==> config.mk <==
export PLATFORM = ihp-sg13g2
export DESIGN_NAME = matrix_store_manager_flat
export DESIGN_NICKNAME = d
export VERILOG_FILES = /design/src/rtl/matrix_store_manager_if.sv /design/src/rtl/matrix_store_manager.sv /design/src/flat_wrapper.sv
export SDC_FILE = /design/constraint.sdc
export NUM_CORES = 1
export LEC_CHECK = 0
export BUFFER_PORTS_ARGS = -buffer_cell sg13g2_buf_4
export CAP_MARGIN = 10
export CORE_UTILIZATION = 57
export DETAILED_ROUTE_END_ITERATION = 16
export GPL_ROUTABILITY_DRIVEN = 0
export PLACE_DENSITY = 0.9
export SLEW_MARGIN = 25
export SYNTH_ARGS = -nofsm -noshare
export SYNTH_HDL_FRONTEND = slang
export SYNTH_SLANG_ARGS = --single-unit
==> constraint.sdc <==
create_clock -name clk -period 3.2 [get_ports clk]
set_clock_uncertainty 0.1 [all_clocks]
set_input_delay 0.32 -clock clk [delete_from_list [all_inputs] [get_ports clk]]
set_output_delay 0.32 -clock clk [all_outputs]
set_load 0.02 [all_outputs]
==> src/rtl/matrix_store_manager_if.sv <==
// matrix_store_manager_if: allocation, lookup and BRAM write signals of the matrix store manager
interface matrix_store_manager_if #(parameter int DATA_W = 32);
   logic              en_input;
   logic              dims_valid;
   logic [2:0]        dim_m;
   logic [2:0]        dim_n;
   logic              rx_done;
   logic [7:0]        base_addr;
   logic              addr_ready;
   logic [2:0]        alloc_slot;
   logic              alloc_overwrite;
   logic              in_we;
   logic [7:0]        in_addr;
   logic [DATA_W-1:0] in_data;
   logic              res_we;
   logic [7:0]        res_addr;
   logic [DATA_W-1:0] res_data;
   logic              res_ready;
   logic              mem_we;
   logic [7:0]        mem_addr;
   logic [DATA_W-1:0] mem_data;
   logic              qry_valid;
   logic [2:0]        qry_slot;
   logic              qry_hit;
   logic [2:0]        qry_m;
   logic [2:0]        qry_n;
   logic [7:0]        qry_base;
   logic [7:0]        slot_valid_mask;
   logic              clr_all;
   modport slave (
      input  en_input, dims_valid, dim_m, dim_n, rx_done, in_we, in_addr, in_data,
             res_we, res_addr, res_data, qry_valid, qry_slot, clr_all,
      output base_addr, addr_ready, alloc_slot, alloc_overwrite, res_ready,
             mem_we, mem_addr, mem_data, qry_hit, qry_m, qry_n, qry_base, slot_valid_mask
   );
   modport master (
      output en_input, dims_valid, dim_m, dim_n, rx_done, in_we, in_addr, in_data,
             res_we, res_addr, res_data, qry_valid, qry_slot, clr_all,
      input  base_addr, addr_ready, alloc_slot, alloc_overwrite, res_ready,
             mem_we, mem_addr, mem_data, qry_hit, qry_m, qry_n, qry_base, slot_valid_mask
   );
endinterface

==> src/rtl/matrix_store_manager.sv <==
// matrix_store_manager: slot allocator, metadata table and BRAM write arbiter for the matrix store
module matrix_store_manager #(
   parameter int NUM_SLOTS   = 8,
   parameter int SLOT_WORDS  = 32,
   parameter int MAX_PER_DIM = 2,
   parameter int DATA_W      = 32
) (
   input logic                  clk,
   input logic                  rst_n,
   matrix_store_manager_if.slave bus_if
);
   localparam int SW = $clog2(NUM_SLOTS);
   localparam int OW = $clog2(SLOT_WORDS);
   typedef logic [SW-1:0] slot_t;
   typedef enum logic [1:0] {IDLE, SCAN, GRANT, FILL} state_e;
   state_e                        state_q, state_d;
   logic [2:0]                    m_q, m_d, n_q, n_d;
   slot_t                         victim_q, victim_d;
   logic                          ovw_q, ovw_d, dv_q, commit, clr_vic;
   logic [NUM_SLOTS-1:0]          valid_q, valid_d;
   logic [NUM_SLOTS-1:0][2:0]     tm_q, tm_d, tn_q, tn_d, age_q, age_d;
   int                            cnt;
   logic                          same_found, free_found, vic_ovw;
   slot_t                         same_idx, free_idx, old_idx, vic;
   logic [2:0]                    same_age, old_age;
   logic                          mem_we_q, qry_hit_q;
   logic [7:0]                    mem_addr_q, qry_base_q;
   logic [DATA_W-1:0]             mem_data_q;
   logic [2:0]                    qry_m_q, qry_n_q;
   // victim choice: full same-dim group first, then lowest free slot, then oldest overall
   always_comb begin
      cnt = 0;
      same_found = 1'b0;
      same_idx = '0;
      same_age = '0;
      free_found = 1'b0;
      free_idx = '0;
      old_idx = '0;
      old_age = '0;
      for (int i = NUM_SLOTS - 1; i >= 0; i--)
         if (!valid_q[i]) begin
            free_found = 1'b1;
            free_idx = slot_t'(i);
         end
      for (int i = 0; i < NUM_SLOTS; i++) begin
         if (valid_q[i] && tm_q[i] == m_q && tn_q[i] == n_q) begin
            cnt++;
            if (!same_found || age_q[i] > same_age) begin
               same_found = 1'b1;
               same_idx = slot_t'(i);
               same_age = age_q[i];
            end
         end
         if (age_q[i] > old_age) begin
            old_idx = slot_t'(i);
            old_age = age_q[i];
         end
      end
      vic = (cnt >= MAX_PER_DIM) ? same_idx : free_found ? free_idx : old_idx;
      vic_ovw = (cnt >= MAX_PER_DIM) || !free_found;
   end
   // allocation FSM next state; the pending slot is victim_q with dims m_q/n_q
   always_comb begin
      state_d = state_q;
      m_d = m_q;
      n_d = n_q;
      victim_d = victim_q;
      ovw_d = ovw_q;
      commit = 1'b0;
      clr_vic = 1'b0;
      case (state_q)
         IDLE:
            if (bus_if.dims_valid && bus_if.en_input) begin
               m_d = bus_if.dim_m;
               n_d = bus_if.dim_n;
               state_d = SCAN;
            end
         SCAN: begin
            victim_d = bus_if.en_input ? vic : victim_q;
            ovw_d = bus_if.en_input ? vic_ovw : ovw_q;
            state_d = bus_if.en_input ? GRANT : IDLE;
         end
         GRANT: begin
            clr_vic = 1'b1;
            state_d = bus_if.en_input ? FILL : IDLE;
         end
         default:
            if (!bus_if.en_input) state_d = IDLE;
            else if (bus_if.dims_valid && !dv_q) begin
               commit = 1'b1;
               m_d = bus_if.dim_m;
               n_d = bus_if.dim_n;
               state_d = SCAN;
            end else if (bus_if.rx_done) begin
               commit = 1'b1;
               state_d = IDLE;
            end
      endcase
      if (bus_if.clr_all) state_d = IDLE;
   end
   // metadata table next state; clr_all overrides a same-cycle commit
   always_comb begin
      valid_d = valid_q;
      tm_d = tm_q;
      tn_d = tn_q;
      age_d = age_q;
      if (clr_vic) valid_d[victim_q] = 1'b0;
      if (commit) begin
         for (int i = 0; i < NUM_SLOTS; i++)
            if (valid_q[i]) age_d[i] = (&age_q[i]) ? age_q[i] : age_q[i] + 3'd1;
         valid_d[victim_q] = 1'b1;
         tm_d[victim_q] = m_q;
         tn_d[victim_q] = n_q;
         age_d[victim_q] = '0;
      end
      if (bus_if.clr_all) begin
         valid_d = '0;
         age_d = '0;
      end
   end
   // FSM and table registers
   always_ff @(posedge clk or negedge rst_n) begin
      if (!rst_n) begin
         state_q <= IDLE;
         m_q <= '0;
         n_q <= '0;
         victim_q <= '0;
         ovw_q <= 1'b0;
         dv_q <= 1'b0;
         valid_q <= '0;
         tm_q <= '0;
         tn_q <= '0;
         age_q <= '0;
      end else begin
         state_q <= state_d;
         m_q <= m_d;
         n_q <= n_d;
         victim_q <= victim_d;
         ovw_q <= ovw_d;
         dv_q <= bus_if.dims_valid;
         valid_q <= valid_d;
         tm_q <= tm_d;
         tn_q <= tn_d;
         age_q <= age_d;
      end
   end
   // registered write port and lookup results; input writes always win
   always_ff @(posedge clk or negedge rst_n) begin
      if (!rst_n) begin
         mem_we_q <= 1'b0;
         mem_addr_q <= '0;
         mem_data_q <= '0;
         qry_hit_q <= 1'b0;
         qry_m_q <= '0;
         qry_n_q <= '0;
         qry_base_q <= '0;
      end else begin
         mem_we_q <= bus_if.in_we || bus_if.res_we;
         mem_addr_q <= bus_if.in_we ? bus_if.in_addr : bus_if.res_addr;
         mem_data_q <= bus_if.in_we ? bus_if.in_data : bus_if.res_data;
         if (bus_if.qry_valid) begin
            qry_hit_q <= valid_q[bus_if.qry_slot];
            qry_m_q <= tm_q[bus_if.qry_slot];
            qry_n_q <= tn_q[bus_if.qry_slot];
            qry_base_q <= {bus_if.qry_slot, {OW{1'b0}}};
         end
      end
   end
   assign bus_if.addr_ready = state_q == GRANT;
   assign bus_if.base_addr = {victim_q, {OW{1'b0}}};
   assign bus_if.alloc_slot = victim_q;
   assign bus_if.alloc_overwrite = ovw_q;
   assign bus_if.res_ready = bus_if.res_we && !bus_if.in_we;
   assign bus_if.mem_we = mem_we_q;
   assign bus_if.mem_addr = mem_addr_q;
   assign bus_if.mem_data = mem_data_q;
   assign bus_if.qry_hit = qry_hit_q;
   assign bus_if.qry_m = qry_m_q;
   assign bus_if.qry_n = qry_n_q;
   assign bus_if.qry_base = qry_base_q;
   assign bus_if.slot_valid_mask = valid_q;
endmodule

==> src/flat_wrapper.sv <==
// flat-port wrapper written by rule: the top's interface ports become plain ports
module matrix_store_manager_flat 
#(
   parameter int NUM_SLOTS   = 8,
   parameter int SLOT_WORDS  = 32,
   parameter int MAX_PER_DIM = 2,
   parameter int DATA_W      = 32
)
  (clk, rst_n, bus_if_en_input, bus_if_dims_valid, bus_if_dim_m, bus_if_dim_n, bus_if_rx_done, bus_if_in_we, bus_if_in_addr, bus_if_in_data, bus_if_res_we, bus_if_res_addr, bus_if_res_data, bus_if_qry_valid, bus_if_qry_slot, bus_if_clr_all, bus_if_base_addr, bus_if_addr_ready, bus_if_alloc_slot, bus_if_alloc_overwrite, bus_if_res_ready, bus_if_mem_we, bus_if_mem_addr, bus_if_mem_data, bus_if_qry_hit, bus_if_qry_m, bus_if_qry_n, bus_if_qry_base, bus_if_slot_valid_mask);
  matrix_store_manager_if #(.DATA_W(DATA_W)) bus_if_i ();
  input logic clk;
  input logic rst_n;
  input wire logic [$bits(bus_if_i.en_input)-1:0] bus_if_en_input;
  input wire logic [$bits(bus_if_i.dims_valid)-1:0] bus_if_dims_valid;
  input wire logic [$bits(bus_if_i.dim_m)-1:0] bus_if_dim_m;
  input wire logic [$bits(bus_if_i.dim_n)-1:0] bus_if_dim_n;
  input wire logic [$bits(bus_if_i.rx_done)-1:0] bus_if_rx_done;
  input wire logic [$bits(bus_if_i.in_we)-1:0] bus_if_in_we;
  input wire logic [$bits(bus_if_i.in_addr)-1:0] bus_if_in_addr;
  input wire logic [$bits(bus_if_i.in_data)-1:0] bus_if_in_data;
  input wire logic [$bits(bus_if_i.res_we)-1:0] bus_if_res_we;
  input wire logic [$bits(bus_if_i.res_addr)-1:0] bus_if_res_addr;
  input wire logic [$bits(bus_if_i.res_data)-1:0] bus_if_res_data;
  input wire logic [$bits(bus_if_i.qry_valid)-1:0] bus_if_qry_valid;
  input wire logic [$bits(bus_if_i.qry_slot)-1:0] bus_if_qry_slot;
  input wire logic [$bits(bus_if_i.clr_all)-1:0] bus_if_clr_all;
  output wire logic [$bits(bus_if_i.base_addr)-1:0] bus_if_base_addr;
  output wire logic [$bits(bus_if_i.addr_ready)-1:0] bus_if_addr_ready;
  output wire logic [$bits(bus_if_i.alloc_slot)-1:0] bus_if_alloc_slot;
  output wire logic [$bits(bus_if_i.alloc_overwrite)-1:0] bus_if_alloc_overwrite;
  output wire logic [$bits(bus_if_i.res_ready)-1:0] bus_if_res_ready;
  output wire logic [$bits(bus_if_i.mem_we)-1:0] bus_if_mem_we;
  output wire logic [$bits(bus_if_i.mem_addr)-1:0] bus_if_mem_addr;
  output wire logic [$bits(bus_if_i.mem_data)-1:0] bus_if_mem_data;
  output wire logic [$bits(bus_if_i.qry_hit)-1:0] bus_if_qry_hit;
  output wire logic [$bits(bus_if_i.qry_m)-1:0] bus_if_qry_m;
  output wire logic [$bits(bus_if_i.qry_n)-1:0] bus_if_qry_n;
  output wire logic [$bits(bus_if_i.qry_base)-1:0] bus_if_qry_base;
  output wire logic [$bits(bus_if_i.slot_valid_mask)-1:0] bus_if_slot_valid_mask;
  assign bus_if_i.en_input = bus_if_en_input;
  assign bus_if_i.dims_valid = bus_if_dims_valid;
  assign bus_if_i.dim_m = bus_if_dim_m;
  assign bus_if_i.dim_n = bus_if_dim_n;
  assign bus_if_i.rx_done = bus_if_rx_done;
  assign bus_if_i.in_we = bus_if_in_we;
  assign bus_if_i.in_addr = bus_if_in_addr;
  assign bus_if_i.in_data = bus_if_in_data;
  assign bus_if_i.res_we = bus_if_res_we;
  assign bus_if_i.res_addr = bus_if_res_addr;
  assign bus_if_i.res_data = bus_if_res_data;
  assign bus_if_i.qry_valid = bus_if_qry_valid;
  assign bus_if_i.qry_slot = bus_if_qry_slot;
  assign bus_if_i.clr_all = bus_if_clr_all;
  assign bus_if_base_addr = bus_if_i.base_addr;
  assign bus_if_addr_ready = bus_if_i.addr_ready;
  assign bus_if_alloc_slot = bus_if_i.alloc_slot;
  assign bus_if_alloc_overwrite = bus_if_i.alloc_overwrite;
  assign bus_if_res_ready = bus_if_i.res_ready;
  assign bus_if_mem_we = bus_if_i.mem_we;
  assign bus_if_mem_addr = bus_if_i.mem_addr;
  assign bus_if_mem_data = bus_if_i.mem_data;
  assign bus_if_qry_hit = bus_if_i.qry_hit;
  assign bus_if_qry_m = bus_if_i.qry_m;
  assign bus_if_qry_n = bus_if_i.qry_n;
  assign bus_if_qry_base = bus_if_i.qry_base;
  assign bus_if_slot_valid_mask = bus_if_i.slot_valid_mask;
  matrix_store_manager #(.NUM_SLOTS(NUM_SLOTS), .SLOT_WORDS(SLOT_WORDS), .MAX_PER_DIM(MAX_PER_DIM), .DATA_W(DATA_W)) u_core (.clk(clk), .rst_n(rst_n), .bus_if(bus_if_i));
endmodule
==> ihp-sg13g2_excerpts/config.mk <==
# Excerpt of ihp-sg13g2/config.mk
# The design's config.mk overrides what is set with ?=.
export DONT_USE_CELLS += \
sg13g2_lgcp_1 \
sg13g2_sighold \
sg13g2_slgcp_1 \
sg13g2_dfrbp_2
export IO_PLACER_V ?= Metal2
export IO_PLACER_H ?= Metal3
export MIN_ROUTING_LAYER    ?= Metal2
export MAX_ROUTING_LAYER    ?= Metal5
==> ihp-sg13g2_excerpts/tech.lef <==
# Excerpt of ihp-sg13g2/lef/sg13g2_tech.lef
LAYER Metal2
  TYPE ROUTING ;
  DIRECTION VERTICAL ;
  PITCH 0.48 ;
  WIDTH 0.20 ;
END Metal2
LAYER Metal3
  TYPE ROUTING ;
  DIRECTION HORIZONTAL ;
  PITCH 0.42 ;
  WIDTH 0.20 ;
END Metal3
LAYER Metal4
  TYPE ROUTING ;
  DIRECTION VERTICAL ;
  PITCH 0.48 ;
  WIDTH 0.20 ;
END Metal4
LAYER Metal5
  TYPE ROUTING ;
  DIRECTION HORIZONTAL ;
  PITCH 0.42 ;
  WIDTH 0.20 ;
END Metal5
# Excerpt of ihp-sg13g2/lef/sg13g2_stdcell.lef
SITE CoreSite
  CLASS CORE ;
  SIZE 0.48 BY 3.78 ;
END CoreSite
==> ihp-sg13g2_excerpts/setRC.tcl <==
# Excerpt of ihp-sg13g2/setRC.tcl
# kohm/um and pF/um, for estimates until the routed wires are extracted.
set_layer_rc -layer Metal2 -resistance 2.53519E-03 -capacitance 1.69121E-04
set_layer_rc -layer Metal3 -resistance 1.54329E-03 -capacitance 1.82832E-04
set_layer_rc -layer Metal4 -resistance 6.31424E-04 -capacitance 1.66454E-04
set_layer_rc -layer Metal5 -resistance 6.84051E-04 -capacitance 8.57431E-05
set_wire_rc -signal -resistance 2.07259E-03 -capacitance 1.73072E-04
set_wire_rc -clock -resistance 2.48603E-03 -capacitance 1.44812E-04
==> ihp-sg13g2_excerpts/cells.lib <==
/* Excerpt of the cell library that the flow read, with its values unchanged. It holds, for a
   selection of cell families, the type with the most instances after synthesis (run 1). It also
   covers part of the worst setup path after synthesis (run 1). Delay tables are given for some arcs
   of that path, cut to the rows and columns near its slews and loads. Where several tables fit an
   arc's edges, the slowest sets its delay; tables that set no delay on this path are left out.
   Further tables are examples, with their first few index points only. Everything else is left out.
   */
/* ihp-sg13g2/lib/sg13g2_stdcell_typ_1p20V_25C.lib */
library (sg13g2_stdcell_typ_1p20V_25C) {
  delay_model : table_lookup;
  capacitive_load_unit (1,pf);
  leakage_power_unit : "1pW";
  time_unit : "1ns";
  voltage_unit : "1V";
  nom_temperature : 25;
  nom_voltage : 1.2;
  operating_conditions (sg13g2_stdcell_typ_1p20V_25C) {
    process : 1;
    temperature : 25;
    voltage : 1.2;
  }
  lu_table_template (TIMING_DELAY_7x7ds1) {
    variable_1 : input_net_transition;
    variable_2 : total_output_net_capacitance;
  }
  power_lut_template (passive_POWER_7x1ds1) {
    variable_1 : input_transition_time;
  }
  cell (sg13g2_a21oi_1) {
    area : 9.072;
    cell_leakage_power : 114.477;
    pin (Y) {
      direction : "output";
      function : "!((A1*A2)+B1)";
    }
    pin (A1) {
      direction : "input";
      capacitance : 0.00301392;
      rise_capacitance : 0.00298592;
      fall_capacitance : 0.00304192;
    }
    pin (A2) {
      direction : "input";
      capacitance : 0.00304949;
      rise_capacitance : 0.00309582;
      fall_capacitance : 0.00300316;
    }
    pin (B1) {
      direction : "input";
      capacitance : 0.00287829;
      rise_capacitance : 0.0029488;
      fall_capacitance : 0.00280779;
    }
  }
  cell (sg13g2_a22oi_1) {
    area : 10.8486;
    pin (Y) {
      direction : "output";
      function : "!((A1*A2)+(B1*B2))";
      timing () {
        related_pin : "A1";
        timing_sense : negative_unate;
        timing_type : combinational;
        when : "(A2 * B1)";
        cell_rise (TIMING_DELAY_7x7ds1) {
          index_1 ("0.0186, 0.0966");
          index_2 ("0.001, 0.0234");
          values ( \
            "0.0540753, 0.18555", \
            "0.082028, 0.218856" \
          );
        }
      }
    }
    pin (A1) {
      direction : "input";
      capacitance : 0.00310361;
      rise_capacitance : 0.00308057;
      fall_capacitance : 0.00312665;
    }
    pin (A2) {
      direction : "input";
      capacitance : 0.00309569;
      rise_capacitance : 0.00314706;
      fall_capacitance : 0.00304433;
    }
    pin (B1) {
      direction : "input";
      capacitance : 0.00303787;
      rise_capacitance : 0.00317505;
      fall_capacitance : 0.0029007;
    }
    pin (B2) {
      direction : "input";
      capacitance : 0.00301539;
      rise_capacitance : 0.00307879;
      fall_capacitance : 0.002952;
    }
  }
  cell (sg13g2_buf_1) {
    area : 7.2576;
    cell_leakage_power : 110.317;
    pin (X) {
      direction : "output";
      function : "A";
    }
    pin (A) {
      direction : "input";
      capacitance : 0.00226339;
      rise_capacitance : 0.00229273;
      fall_capacitance : 0.00223405;
    }
  }
  cell (sg13g2_dfrbpq_1) {
    area : 48.9888;
    cell_leakage_power : 510.516;
    pin (Q) {
      direction : "output";
      function : "IQ";
    }
    pin (CLK) {
      direction : "input";
      capacitance : 0.00276968;
      rise_capacitance : 0.00296935;
      fall_capacitance : 0.00253673;
      internal_power () {
        rise_power (passive_POWER_7x1ds1) {
          index_1 ("0.0186, 0.0966, 0.174");
          values ( \
            "0.0110468, 0.0106605, 0.0106869" \
          );
        }
      }
    }
    pin (D) {
      direction : "input";
      capacitance : 0.00141962;
      rise_capacitance : 0.00140953;
      fall_capacitance : 0.00142972;
    }
    pin (RESET_B) {
      direction : "input";
      capacitance : 0.00508666;
      rise_capacitance : 0.00509659;
      fall_capacitance : 0.00507838;
    }
    ff (IQ,IQN) {
      clear : "RESET_B'";
      clocked_on : "CLK";
      next_state : "D";
    }
  }
  cell (sg13g2_inv_1) {
    area : 5.4432;
    pin (Y) {
      direction : "output";
      function : "!(A)";
      timing () {
        related_pin : "A";
        timing_sense : negative_unate;
        timing_type : combinational;
        cell_fall (TIMING_DELAY_7x7ds1) {
          index_1 ("0.0186, 0.0966, 0.174");
          index_2 ("0.001, 0.0234");
          values ( \
            "0.0198838, 0.0721482", \
            "0.0396842, 0.11785", \
            "0.0504068, 0.151895" \
          );
        }
      }
    }
    pin (A) {
      direction : "input";
      capacitance : 0.00286745;
      rise_capacitance : 0.0029192;
      fall_capacitance : 0.00281571;
    }
  }
  cell (sg13g2_mux2_1) {
    area : 18.144;
    cell_leakage_power : 246.339;
    pin (X) {
      direction : "output";
      function : "(!S*A0)+(S*A1)";
      timing () {
        related_pin : "S";
        timing_sense : negative_unate;
        timing_type : combinational;
        when : "(A0 * !A1)";
        cell_fall (TIMING_DELAY_7x7ds1) {
          index_1 ("0.0966, 0.174");
          index_2 ("0.001, 0.0234");
          values ( \
            "0.171992, 0.237997", \
            "0.193266, 0.259153" \
          );
        }
      }
    }
    pin (A0) {
      direction : "input";
      capacitance : 0.00278055;
      rise_capacitance : 0.00282301;
      fall_capacitance : 0.00273808;
    }
    pin (A1) {
      direction : "input";
      capacitance : 0.00288461;
      rise_capacitance : 0.0029269;
      fall_capacitance : 0.00284232;
    }
    pin (S) {
      direction : "input";
      capacitance : 0.00505031;
      rise_capacitance : 0.00509659;
      fall_capacitance : 0.00500403;
    }
  }
  cell (sg13g2_nand2_1) {
    area : 7.2576;
    cell_leakage_power : 81.2456;
    pin (Y) {
      direction : "output";
      function : "!(A*B)";
    }
    pin (A) {
      direction : "input";
      capacitance : 0.00288593;
      rise_capacitance : 0.00292764;
      fall_capacitance : 0.00284422;
    }
    pin (B) {
      direction : "input";
      capacitance : 0.00297812;
      rise_capacitance : 0.00309603;
      fall_capacitance : 0.0028602;
    }
  }
  cell (sg13g2_nor2_1) {
    area : 7.2576;
    pin (Y) {
      direction : "output";
      function : "!(A+B)";
      timing () {
        related_pin : "A";
        timing_sense : negative_unate;
        timing_type : combinational;
        cell_rise (TIMING_DELAY_7x7ds1) {
          index_1 ("0.0186, 0.0966");
          index_2 ("0.001, 0.0234, 0.039");
          values ( \
            "0.0419479, 0.172917, 0.262696", \
            "0.0656106, 0.20404, 0.294121" \
          );
        }
      }
    }
    pin (A) {
      direction : "input";
      capacitance : 0.00304068;
      rise_capacitance : 0.00301218;
      fall_capacitance : 0.00306918;
    }
    pin (B) {
      direction : "input";
      capacitance : 0.00291906;
      rise_capacitance : 0.00299277;
      fall_capacitance : 0.00284534;
    }
  }
}
Yosys cells after proc, flatten, opt, wreduce, memory -nomap -nowiden
Cells that the tools add are included.
Operators by class
  magnitude comparators: 19
  add/subtract/negate cells: 15
  eq/ne operators: 21
  bitwise operators: 6
  reduce and logical (&&, ||, !) cells: 56
  mux-type cells: 144
Operators by type and width (count)
  two-way mux 32 bit: 8
  two-way mux 3 bit: 80
  adder 32 x 2 -> 32 bit (second input constant): 6
  bitwise mux 24 bit: 2
  == test 3 bit: 16
  two-way mux 24 bit: 2
  > comparator 3 bit: 14
  greater-or-equal comparator 32 x 3 -> 1 bit (second input constant): 1
  two-way mux 8 bit: 4
  two-way mux 1 bit: 31
  adder 3 x 1 -> 3 bit (second input constant): 8
  AND 24 bit: 1
  inverter 24 bit: 1
  AND reduction 3 bit: 8
  logical AND 1 bit: 20
  binary-select mux 3 bit (select 3 bit): 2
  two-way mux 2 bit: 9
  case mux 3 bit (2 select lines): 2
  logical NOT 1 bit: 10
  demux 3 bit (select 3 bit): 1
  logical OR 1 bit: 9
  AND 8 bit: 1
  < comparator 3 x 4 -> 1 bit (second input constant): 2
  inverter 8 bit: 1
  other kinds (19): 22
Word-level totals
  output and inout port bits: 78
  register bits after elaboration: 144
  logic and storage cells: 299
  input port bits: 98

Depth between registers and ports, before layout
Gate-level depths: netlist (run 1).
  depth after elaboration: 33
  depth in mapped cells: 21

Worst setup path before layout (run 1)
OpenSTA, ideal clock, no wires.
  kind: reg-to-reg
  from: register u_core.valid_q[0], in the netlist u_core.bus_if.slot_valid_mask[0]
  to: register u_core.victim_q[0], in the netlist u_core.bus_if.alloc_slot[0]
  arrival time: 2.691 ns
  clock period less this slack: 2.929 ns
  library setup time: 0.138 ns
  required time: 2.962 ns
  cell stages (with the launch flop): 20
  path slack: 0.271 ns
  path through: dfrbpq_1 > buf_2 > inv_1 > nor4_2 > and2_1 > a21oi_2 > a221oi_1 > mux2_2 > buf_8 > a221oi_1 > buf_2 > xnor2_1 > nor4_2 > nor2_1 > nand4_1 > a21o_1 > a22oi_1 > mux2_1 > or3_1 > a221oi_1
On the way
  longest elaborated chain between the ends: 32
  elaborated cells on any way between the ends: 83
RTL lines
  start, declared: line matrix_store_manager.sv:20  | logic [NUM_SLOTS-1:0] valid_q, valid_d;
  start signal, assigned: line matrix_store_manager.sv:141  | valid_q <= valid_d;
  branches (longest 31 deep; another with adder 32 x 2 -> 32 bit)
  two-way mux 3 bit *: line matrix_store_manager.sv:59  | vic = (cnt >= MAX_PER_DIM) ? same_idx : free_found ? free_idx : old_idx;
  end signal, assigned: line matrix_store_manager.sv:138  | victim_q <= victim_d;
  end, declared: line matrix_store_manager.sv:18  | slot_t victim_q, victim_d;
Mark *: on every way between the ends.
A chain may end at the register's enable or synchronous reset.

Worst setup path in the final report (run 1)
  from: register u_core.m_q[2]
  to: register u_core.victim_q[0], in the netlist u_core.bus_if.alloc_slot[0]
On the way
  longest elaborated chain between the ends: 33
  elaborated cells on any way between the ends: 102
RTL lines
  start, declared: line matrix_store_manager.sv:17  | logic [2:0] m_q, m_d, n_q, n_d;
  start signal, assigned: line matrix_store_manager.sv:136  | m_q <= m_d;
  branches (longest 32 deep; another with adder 32 x 2 -> 32 bit)
  two-way mux 3 bit *: line matrix_store_manager.sv:59
Marks and branches as above.

Cells and area after synthesis (run 1), for the excerpt's cell types
Cells by type
  dfrbpq_1: count 144, total area 7054.4 sq um
  mux2_1: count 99, total area 1796.3 sq um
  a21oi_1: count 88, total area 798.3 sq um
  buf_1: count 86, total area 624.2 sq um
  nand2_1: count 67, total area 486.3 sq um
  nor2_1: count 57, total area 413.7 sq um
  inv_1: count 42, total area 228.6 sq um
  a22oi_1: count 11, total area 119.3 sq um
  types not in the excerpt (31): count 395, total area 4826.3 sq um
  all cells: count 989, total area 16347.3 sq um

Worst setup path after synthesis (run 1), arc by arc
OpenSTA, ideal clock, no wires.
Launch
  kind: reg-to-reg
  clock arrival at the launching flip-flop: 0.0000 ns
Arc by arc
  dfrbpq_1: arc CLK to Q, transitions rise to rise, input transition 0.0000 ns, output load 0.0227 pF, arc delay 0.2103 ns, output arrival 0.2103 ns
  buf_2: arc A to X, transitions rise to rise, input transition 0.1003 ns, output load 0.0259 pF, arc delay 0.1334 ns, output arrival 0.3437 ns
  inv_1: arc A to Y, transitions rise to fall, input transition 0.0654 ns, output load 0.0058 pF, arc delay 0.0464 ns, output arrival 0.3901 ns
  nor4_2: arc A to Y, transitions fall to rise, input transition 0.0330 ns, output load 0.0150 pF, arc delay 0.1999 ns, output arrival 0.5900 ns
  and2_1: arc B to X, transitions rise to rise, input transition 0.1886 ns, output load 0.0088 pF, arc delay 0.1506 ns, output arrival 0.7406 ns
  a21oi_2: arc A1 to Y, transitions rise to fall, input transition 0.0527 ns, output load 0.0090 pF, arc delay 0.0664 ns, output arrival 0.8070 ns
  a221oi_1: arc A2 to Y, transitions fall to rise, input transition 0.0681 ns, output load 0.0107 pF, arc delay 0.2247 ns, output arrival 1.0317 ns
  mux2_2: arc S to X, transitions rise to fall, input transition 0.2016 ns, output load 0.0084 pF, arc delay 0.2328 ns, output arrival 1.2645 ns
  buf_8: arc A to X, transitions fall to fall, input transition 0.0456 ns, output load 0.0231 pF, arc delay 0.0837 ns, output arrival 1.3482 ns
  a221oi_1: arc A1 to Y, transitions fall to rise, input transition 0.0251 ns, output load 0.0027 pF, arc delay 0.1241 ns, output arrival 1.4723 ns
  buf_2: arc A to X, transitions rise to rise, input transition 0.1040 ns, output load 0.0293 pF, arc delay 0.1400 ns, output arrival 1.6122 ns
  xnor2_1: arc B to Y, transitions rise to rise, input transition 0.0719 ns, output load 0.0057 pF, arc delay 0.1044 ns, output arrival 1.7166 ns
  nor4_2: arc C to Y, transitions rise to fall, input transition 0.0879 ns, output load 0.0090 pF, arc delay 0.0652 ns, output arrival 1.7818 ns
  nor2_1: arc A to Y, transitions fall to rise, input transition 0.0417 ns, output load 0.0144 pF, arc delay 0.1283 ns, output arrival 1.9101 ns
  nand4_1: arc B to Y, transitions rise to fall, input transition 0.1482 ns, output load 0.0027 pF, arc delay 0.1242 ns, output arrival 2.0343 ns
  a21o_1: arc A1 to X, transitions fall to fall, input transition 0.0836 ns, output load 0.0031 pF, arc delay 0.1230 ns, output arrival 2.1573 ns
  a22oi_1: arc A1 to Y, transitions fall to rise, input transition 0.0287 ns, output load 0.0111 pF, arc delay 0.1173 ns, output arrival 2.2746 ns
  mux2_1: arc S to X, transitions rise to fall, input transition 0.1360 ns, output load 0.0023 pF, arc delay 0.1867 ns, output arrival 2.4613 ns
  or3_1: arc C to X, transitions fall to fall, input transition 0.0350 ns, output load 0.0029 pF, arc delay 0.1251 ns, output arrival 2.5864 ns
  a221oi_1: arc B1 to Y, transitions fall to rise, input transition 0.0352 ns, output load 0.0014 pF, arc delay 0.1048 ns, output arrival 2.6912 ns
End of the path
  arrival time: 2.6912 ns
  required time: 2.9619 ns
  path slack: 0.2706 ns

==> results.json, run 1 <==
{
  "cp.required_ps": 3320,
  "antenna_left": 0,
  "finalSetupTns_ps": 0,
  "final_nets": 1337,
  "worstRegToRegCells": 19,
  "detailed_place_hpwl_mm": 30.4,
  "p_leak_nw": 663,
  "antenna_found_initial": 0,
  "die_area_um2": 41800,
  "cts_root_buffer": "buf_8",
  "hold_path_depth": 2,
  "critPathMaxFanout": 6,
  "path_class": "reg2reg",
  "io_buffers": 165,
  "start_util_pct": 58.2,
  "post-place-ws_ps": 16.4,
  "cts_max_level": 5,
  "insertion_delay_ps": 370,
  "multi_input_area_um2": 8240,
  "grt_max_degree": 17,
  "grtUsageTotal_pct": 13.7,
  "hold_path.class": "in2reg",
  "fin_ws_ps": 83.2,
  "cts_max_path_buffers": 3,
  "crit_path_end_kind": "flop",
  "p_per_area_nw_per_um2": 256,
  "die_x_um": 204,
  "syn_inst": 989,
  "dr.pass1.iters": 5,
  "numClockSinks": 144,
  "arrival_ps": 3240,
  "cp_slowest_cell": "dfrbpq_1",
  "cp_slowest_stage_delay_ps": 250,
  "tap_cells": 0,
  "via_per_inst": 7.21,
  "drv_fanout": 1,
  "yosys-top-cells-area": "dfrbpq_1, mux2_1, a21oi_1",
  "synthesis.area_um2": 16300,
  "design_area_um2": 20600,
  "period_share_pct": 97.4,
  "synth.distinct_cells": 39,
  "cap_violations": 0,
  "drt_iter0_markers": 837,
  "ir_worst_vdd_mv": 3.47,
  "ys.flop_type": "dfrbpq_1",
  "crit_top_cell": "nand4_1",
  "setup_viol": 0,
  "clk_pin_slew_ps": 30,
  "wl_per_cell_um": 35.6,
  "core_area_um2": 28100,
  "grt_pass1_wl_mm": 64.6,
  "path_cells": "xor2_1, nor4_2, buf_2, nand4_1, nand3_1, nand4_1, mux2_2, a221oi_1, buf_2, nand4_1, nand4_1, buf_2, a21oi_1, a221oi_1, nor4_2, a22oi_1, mux2_1, or3_1, a221oi_1",
  "violations": "fanout limit",
  "synth_seq_cells": 144,
  "ys_warn_count": 1,
  "rows": 44,
  "slew_violations": 0,
  "synth.avg_cell_area_um2": 16.5,
  "yosysSeqAreaShare_pct": 43.2,
  "cts_inserted_buffers": 49,
  "n_antenna_cell": 0,
  "fmax_mhz": 321,
  "area_delta_synth_final_pct": 25.7,
  "yosysTopAreaCellShare_pct": 43.2,
  "vias": 9031,
  "yosysTopAreaCell": "dfrbpq_1",
  "wl_mm": 44.7,
  "grt_pass1_vias": 8487,
  "fin_crit_ps": 3120,
  "place_area_um2": 18700,
  "hold_viol_final": 0,
  "fin_util_pct": 73.2,
  "synthTopCellsByCount": "dfrbpq_1, mux2_1, a21oi_1",
  "regArea_um2": 7060,
  "layout-drive-gt1-share_pct": 20.3,
  "ios": 176,
  "fin_hold_ws_ps": 16.1,
  "worstSetupStartpointType": "flop",
  "die_h_um": 204,
  "final.fill_count": 1078,
  "drc": 0,
  "grt_overflow_total": 0,
  "worstMarginPinSlew_ps": 862,
  "cts_tree": "built",
  "yosysMostFrequentCell": "dfrbpq_1",
  "status": "finished with violations",
  "max_slew_margin_pct": 65.6
}
==> kinds of logic (layout without fill, tap and decap cells) <==
family | after synthesis | count (layout) | synth area share [%]
buffers and inverters | 146 | 401 | 6.86
other | 1 | 10 | 0.0444
AOI/OAI and AO/OA | 201 | 201 | 12.4
and+or+nand+nor | 330 | 330 | 18.5
xor gates and xnor gates | 53 | 53 | 4.71
DFF | 144 | 144 | 43.2
muxes | 114 | 114 | 14.4
==> cell usage in the layout, fill, tap and decap left out, types with 9 or more instances in the layout <==
cell,instances
buf_16,16
nor2b_1,19
nand2_1,67
inv_1,58
nand2b_1,18
buf_8,33
a221oi_1,25
buf_1,114
dfrbpq_1,140
tielo,10
and2_1,14
nand4_1,21
mux4_1,14
nor4_2,9
nand3_1,29
xnor2_1,28
nor2_1,56
and3_1,10
a22oi_1,11
xor2_1,25
mux2_1,99
o21ai_1,66
buf_4,165
nor3_1,31
and4_1,9
or2_1,25
a21oi_1,87
buf_2,13
==> power by group <==
part           switching [mW]  internal [mW]
clock network           0.702           1.50
logic                   0.266          0.244
registers              0.0486           2.51
==> metal layers <==
layer   GRT usage (%)  routed length [µm]
Metal3           20.6               19300
Metal4          0.788                4170
Metal5              0                  48
Metal2           35.0               21100
==> critical path, delay by kind of cell (launching register included) <==
kind	cells	cell delay, ps
AND/OR/NAND/NOR	8	1030
AO/OA/AOI/OAI	5	670
multiplexers	2	400
buffers and inverters	3	380
flip-flops	1	250
XOR/XNOR	1	140
==> stage by stage <==
step,std cells,power [mW]
after floorplan,998,2.83
final,1253,5.27
after global routing,1253,5.37
after detailed placement,1169,3.05
after global placement,1169,3.03
after CTS,1238,5.24
==> cell type report <==
cell class                 instances  area share (%)
clock inverter                    16           0.424
tie                               10           0.353
multi-input combinational        698            40.1
sequential                       144            34.4
inverter                          43            1.15
clock buffer                      49            7.32
timing repair buffer             293            16.3
==> registers in the layout (all words and copies together), names as in the netlist, 8 cells and up <==
register,cells
u_core.bus_if.slot_valid_mask,8
u_core.age_q,24
u_core.tn_q,24
u_core.bus_if.mem_data,32
u_core.tm_q,24
u_core.bus_if.mem_addr,8
==> timing repair <==
action / in CTS / in global routing
pin swaps: 3 / 15
setup buffers: 3 / 15
endpoints found under the setup margin: 2 / 3
gates resized for setup: 2 / 18
endpoints found under the hold margin: 1 / 0
hold buffers: 1 / 0
==> final timing paths <==
kind,start,end,slack (ps)
max in group asynchronous,rst_n,u_core.bus_if.mem_addr[0],1960
worst min-delay path,bus_if_clr_all,u_core.age_q[13],20
worst max register to register,u_core.m_q[2],u_core.bus_if.alloc_slot[0],80
worst min register to register,u_core.bus_if.qry_n[1],u_core.bus_if.qry_n[1],200
min in group asynchronous,rst_n,u_core.age_q[2],90
worst max-delay path,u_core.m_q[2],u_core.bus_if.alloc_slot[0],80
(Power assumes the default switching activity.)
==> run 2: changes to the inputs <==
--- a/config.mk
+++ b/config.mk
@@ -7,6 +7,7 @@
 export LEC_CHECK = 0
 export BUFFER_PORTS_ARGS = -buffer_cell sg13g2_buf_4
 export CAP_MARGIN = 10
+export CORE_ASPECT_RATIO = 0.7
 export CORE_UTILIZATION = 57
 export DETAILED_ROUTE_END_ITERATION = 16
 export GPL_ROUTABILITY_DRIVEN = 0
==> constraint.sdc (replaced) <==
create_clock -name clk -period 3.1 [get_ports clk]
set_clock_uncertainty 0.1 [all_clocks]
set_input_delay 0.31 -clock clk [delete_from_list [all_inputs] [get_ports clk]]
set_output_delay 0.31 -clock clk [all_outputs]
set_load 0.02 [all_outputs]
==> results.json, run 2 (synthesis results as in run 1) <==
{
  "antenna_left": 0,
  "drv_fanout": 1,
  "p_per_area_nw_per_um2": 260,
  "worstRegToRegCells": 20,
  "critPathLaunch": "u_core.tm_q[2]",
  "die_h_um": 177,
  "fin_crit_ps": 3380,
  "largest_register_ffs": 32,
  "core_area_um2": 28300,
  "slew_violations": 0,
  "worstSetupStartpointType": "flop",
  "grt_overflow_total": 0,
  "hold_viol_final": 0,
  "cp_slowest_cell": "dfrbpq_1",
  "start_util_pct": 57.8,
  "final.fill_count": 1051,
  "design_area_um2": 21200,
  "hold_path.class": "in2reg",
  "crit_top_cell": "buf_1",
  "dr.pass1.iters": 5,
  "mostFrequentLayoutCells": "buf_4, buf_1, dfrbpq_1",
  "mostFrequentLayoutCell": "buf_4",
  "cts_max_path_buffers": 3,
  "ios": 176,
  "fin_ws_ps": -285,
  "status": "finished with violations",
  "io_buffers": 165,
  "cap_violations": 0,
  "rr_startpoint": "u_core.tm_q[2]",
  "multi_input_area_um2": 8300,
  "vias": 9705,
  "grt_pass1_vias": 8874,
  "drt_iter0_markers": 1086,
  "ir_worst_vdd_mv": 5.10,
  "path_cells": "xor2_1, nor4_1, a22oi_1, buf_1, o21ai_1, nand4_1, mux2_2, buf_1, a21oi_1, mux2_1, a21oi_2, o21ai_1, buf_2, buf_1, and3_1, nor4_2, a22oi_1, buf_1, nor4_2, a221oi_1",
  "setup_viol": 3,
  "tap_cells": 0,
  "grt_max_degree": 17,
  "detailed_place_hpwl_mm": 32.1,
  "rsz0062_at_grt": "yes",
  "cp.required_ps": 3230,
  "crit_cells": 20,
  "cts_max_level": 5,
  "numClockSinks": 144,
  "clk_pin_slew_ps": 30,
  "cp_num_buf_inv": 5,
  "die_x_um": 237,
  "insertion_delay_ps": 380,
  "power.total_mw": 5.51,
  "fin_util_pct": 74.9,
  "wl_mm": 50.5,
  "fin_hold_ws_ps": 24.2,
  "area_delta_synth_final_pct": 29.6,
  "r2r-end": "u_core.bus_if.alloc_slot[2]",
  "final_nets": 1386,
  "cts_inserted_buffers": 49,
  "cts_tree": "built",
  "worstMarginPinSlew_ps": 746,
  "cp_slowest_stage_delay_ps": 250,
  "critPathMaxFanout": 5,
  "regToRegSetupSlack_ps": -280,
  "via_per_inst": 7.45,
  "die_area_um2": 41900,
  "regArea_um2": 7070,
  "arrival_ps": 3520,
  "crit_path_end": "u_core.bus_if.alloc_slot[2]",
  "crit_path_end_kind": "flop",
  "wl_per_cell_um": 38.8,
  "period_share_pct": 109,
  "n_antenna_cell": 0,
  "place_area_um2": 18800,
  "grtUsageTotal_pct": 14.4,
  "fmax_mhz": 295,
  "violations": "fanout limit, setup timing",
  "antenna_found_initial": 0,
  "critical-path-top-delay-family": "compound AO/OA/AOI/OAI gates",
  "path_class": "reg2reg",
  "drc": 0,
  "rows": 37,
  "grt_pass1_wl_mm": 68.3,
  "p_leak_nw": 647,
  "layout-drive-gt1-share_pct": 21.1,
  "cts_root_buffer": "buf_8",
  "max_slew_margin_pct": 70.2
}
## run 2: worst min path at each step
stage	slack, ps	endpoint	from	cells past startpoint
after global placement	190	u_core.bus_if.qry_m[0]	u_core.bus_if.qry_m[0]	2
final	20	u_core.bus_if.qry_m[0]	bus_if_qry_valid	3
after floorplan	190	u_core.age_q[0]	u_core.age_q[0]	2
after detailed placement	190	u_core.bus_if.qry_m[0]	u_core.bus_if.qry_m[0]	2
after CTS	1	u_core.state_q[1]	bus_if_en_input	3
after global routing	0.8	u_core.bus_if.mem_data[13]	bus_if_in_data[13]	2
## run 2: layout make-up
class                   count  area share (%)
inverters                  43            1.11
clock buffers              49            7.10
flip-flops and latches    144            33.4
repair buffers            342            18.5
clock inverters            16           0.411
tie cells                  10           0.343
multi-input cells         698            39.2
## run 2: stage by stage
stage	worst slack, ps	instances	TNS (ps)
6_report	-285	1302	-823
3_5_place_dp	-123	1184	-123
2_1_floorplan	171	998	0
5_1_grt	-325	1302	-934
4_1_cts	6.43	1263	0
3_3_place_gp	90.5	1184	0
## run 2: routing by layer
metal | vias to the layer above | track usage [%] | routed length [µm]
Metal3 | 879 | 21.8 | 19900
Metal1 | 4193 | - | -
Metal4 | 72 | 1.79 | 7160
Metal5 | - | 0.184 | 442
Metal2 | 4561 | 35.3 | 23000
## run 2: power breakdown
group          switching (mW)  internal [mW]
combinational           0.289          0.275
clock                   0.751           1.55
sequential             0.0538           2.59
## run 2: worst reg2reg max path, stage delays in order, from the launching register on
cell,delay (ps)
dfrbpq_1,250
xor2_1,160
nor4_1,230
a22oi_1,230
buf_1,140
o21ai_1,100
nand4_1,190
mux2_2,210
buf_1,110
a21oi_1,110
mux2_1,230
a21oi_2,100
o21ai_1,80
buf_2,110
buf_1,70
and3_1,90
nor4_2,160
a22oi_1,130
buf_1,140
nor4_2,180
a221oi_1,110
## run 2: repair_timing
action / in CTS / in global routing
hold endpoints to repair: 3 / 9
setup endpoints to repair: 3 / 3
gates resized for setup: 10 / 30
pin swaps: 11 / 28
setup buffers: 10 / 23
hold buffers: 4 / 16
==> run 3: changes to the inputs <==
--- a/config.mk
+++ b/config.mk
@@ -16,3 +16,4 @@
 export SYNTH_ARGS = -nofsm -noshare
 export SYNTH_HDL_FRONTEND = slang
 export SYNTH_SLANG_ARGS = --single-unit
+export TNS_END_PERCENT = 20
==> results.json, run 3 (synthesis results as in run 1) <==
{
  "status": "finished with violations",
  "fin_crit_ps": 3360,
  "n_antenna_cell": 0,
  "sequentialPowerShare_pct": 48.0,
  "die_area_um2": 41900,
  "period_share_pct": 108,
  "antenna_found_initial": 0,
  "post-place-ws_ps": -123,
  "pwr-share-clk_pct": 41.7,
  "dr.pass1.iters": 5,
  "cts_max_level": 5,
  "fin_hold_ws_ps": 24.3,
  "sw_frac_of_total_pct": 19.9,
  "setup_viol": 3,
  "finalSetupTns_ps": -740,
  "cp.required_ps": 3230,
  "slew_violations": 0,
  "final.fill_count": 1051,
  "wl_per_cell_um": 38.8,
  "p_per_area_nw_per_um2": 260,
  "rsz0062_at_grt": "yes",
  "wl_metal2_mm": 23.0,
  "worstSetupStartpointType": "flop",
  "clk_pin_slew_ps": 30,
  "area_delta_synth_final_pct": 29.6,
  "crit_path_end_kind": "flop",
  "io_buffers": 165,
  "detailed_place_hpwl_mm": 32.1,
  "grtUsageTotal_pct": 14.4,
  "cts_tree": "built",
  "insertion_delay_ps": 380,
  "mostFrequentLayoutCell": "buf_4",
  "grt_overflow_total": 0,
  "drv_fanout": 1,
  "ios": 176,
  "wl_metal4_mm": 7.31,
  "cts_root_buffer": "buf_8",
  "drc": 0,
  "switching_power_mw": 1.10,
  "violations": "fanout limit, setup timing",
  "tap_cells": 0,
  "wl_metal3_mm": 19.8,
  "max_slew_margin_pct": 71.9,
  "cap_violations": 0,
  "hold_path.class": "in2reg",
  "layout-drive-gt1-share_pct": 21.1,
  "antenna_left": 0,
  "cts_inserted_buffers": 49,
  "numClockSinks": 144,
  "p_comb_share_pct": 10.2,
  "regToRegSetupSlack_ps": -260,
  "p_leak_nw": 647,
  "fin_ws_ps": -258,
  "drt_iter0_markers": 1175,
  "final_nets": 1386,
  "via_per_inst": 7.40,
  "path_class": "reg2reg",
  "die_x_um": 237,
  "mostFrequentLayoutCells": "buf_4, buf_1, dfrbpq_1",
  "worstMarginPinSlew_ps": 704,
  "grt_max_degree": 17,
  "start_util_pct": 57.8,
  "hold_viol_final": 0,
  "grt_pass1_wl_mm": 68.3,
  "ir_worst_vdd_mv": 5.09,
  "rows": 37,
  "core_area_um2": 28300,
  "grt_pass1_vias": 8874,
  "die_h_um": 177,
  "largest_register_ffs": 32,
  "fmax_mhz": 298,
  "vias": 9630,
  "wl_mm": 50.6,
  "critPathMaxFanout": 5,
  "cts_max_path_buffers": 3,
  "arrival_ps": 3490,
  "intPower_mw": 4.42
}
## run 3: cell counts in the layout (fill, tap and decap cells not counted)
Identical to the previous run, type by type.
## run 3: layout make-up
| class | instances | area, µm² | area share [%] |
|---|---|---|---|
| Timing Repair Buffer | 342 | 3910 | 18.5 |
| Sequential cell | 144 | 7070 | 33.4 |
| Clock buffer | 49 | 1500 | 7.10 |
| Inverter | 43 | 236 | 1.11 |
| Tie cell | 10 | 72.6 | 0.343 |
| Clock inverter | 16 | 87.1 | 0.411 |
| Multi-Input combinational cell | 698 | 8300 | 39.2 |
## run 3: path summary, 6_finish.rpt
path	start	cells past startpoint	end
setup / recovery	u_core.tn_q[0]	20	u_core.bus_if.alloc_slot[0]
hold / removal	bus_if_qry_valid	3	u_core.bus_if.qry_m[0]
setup reg to reg	u_core.tn_q[0]	20	u_core.bus_if.alloc_slot[0]
hold reg to reg	u_core.bus_if.qry_m[0]	2	u_core.bus_if.qry_m[0]
max in group asynchronous	rst_n	4	u_core.bus_if.mem_data[29]
min in group asynchronous	rst_n	1	u_core.bus_if.mem_data[1]
## run 3: timing repair
item | CTS | global route
setup buffers | 10 | 23
cloned | 0 | 0
hold buffers | 4 | 16
endpoints found under the hold margin | 3 | 9
resized for setup | 10 | 30
setup endpoints to repair | 3 | 3
pin swaps | 11 | 28
## run 3: layer usage
metal / part of all wire [%] / track usage, % / up-vias
Metal1: - / - / 4200
Metal2: 45 / 35.3 / 4493
Metal3: 39 / 21.8 / 865
Metal4: 14 / 1.79 / 72
Metal5: 0.90 / 0.184 / -
## run 3: power groups by stage
stage	Sequential [mW]	Clock, mW	Combinational, mW
floorplan	2.67	0	0.254
global placement	2.65	0	0.484
detailed placement	2.66	0	0.498
CTS	2.64	2.26	0.520
finish	2.65	2.30	0.564
global route	2.65	2.38	0.588
## run 3: through the flow
stage	cells	cell area [µm²]	util, %	power (mW)
after detailed placement	1184	18800	66.6	3.15
after floorplan	998	16400	-	2.92
after global placement	1184	18800	66.6	3.13
final	1302	21200	74.9	5.51
after global routing	1302	21200	74.9	5.62
after CTS	1263	20600	73.0	5.43
## run 3: worst max-delay path, cell delays in order, from the launching register on
cell      delay (ps)
dfrbpq_1         240
xor2_1           160
nor4_1           230
a22oi_1          230
buf_1            140
o21ai_1          100
nand4_1          190
mux2_2           210
a221oi_1         150
buf_2            140
buf_1             80
nand4_1          110
nand4_1          120
buf_1            100
a21oi_2           40
a221oi_1         190
nor4_2            70
a22oi_1          130
mux2_1           200
or3_1            140
a221oi_1         130
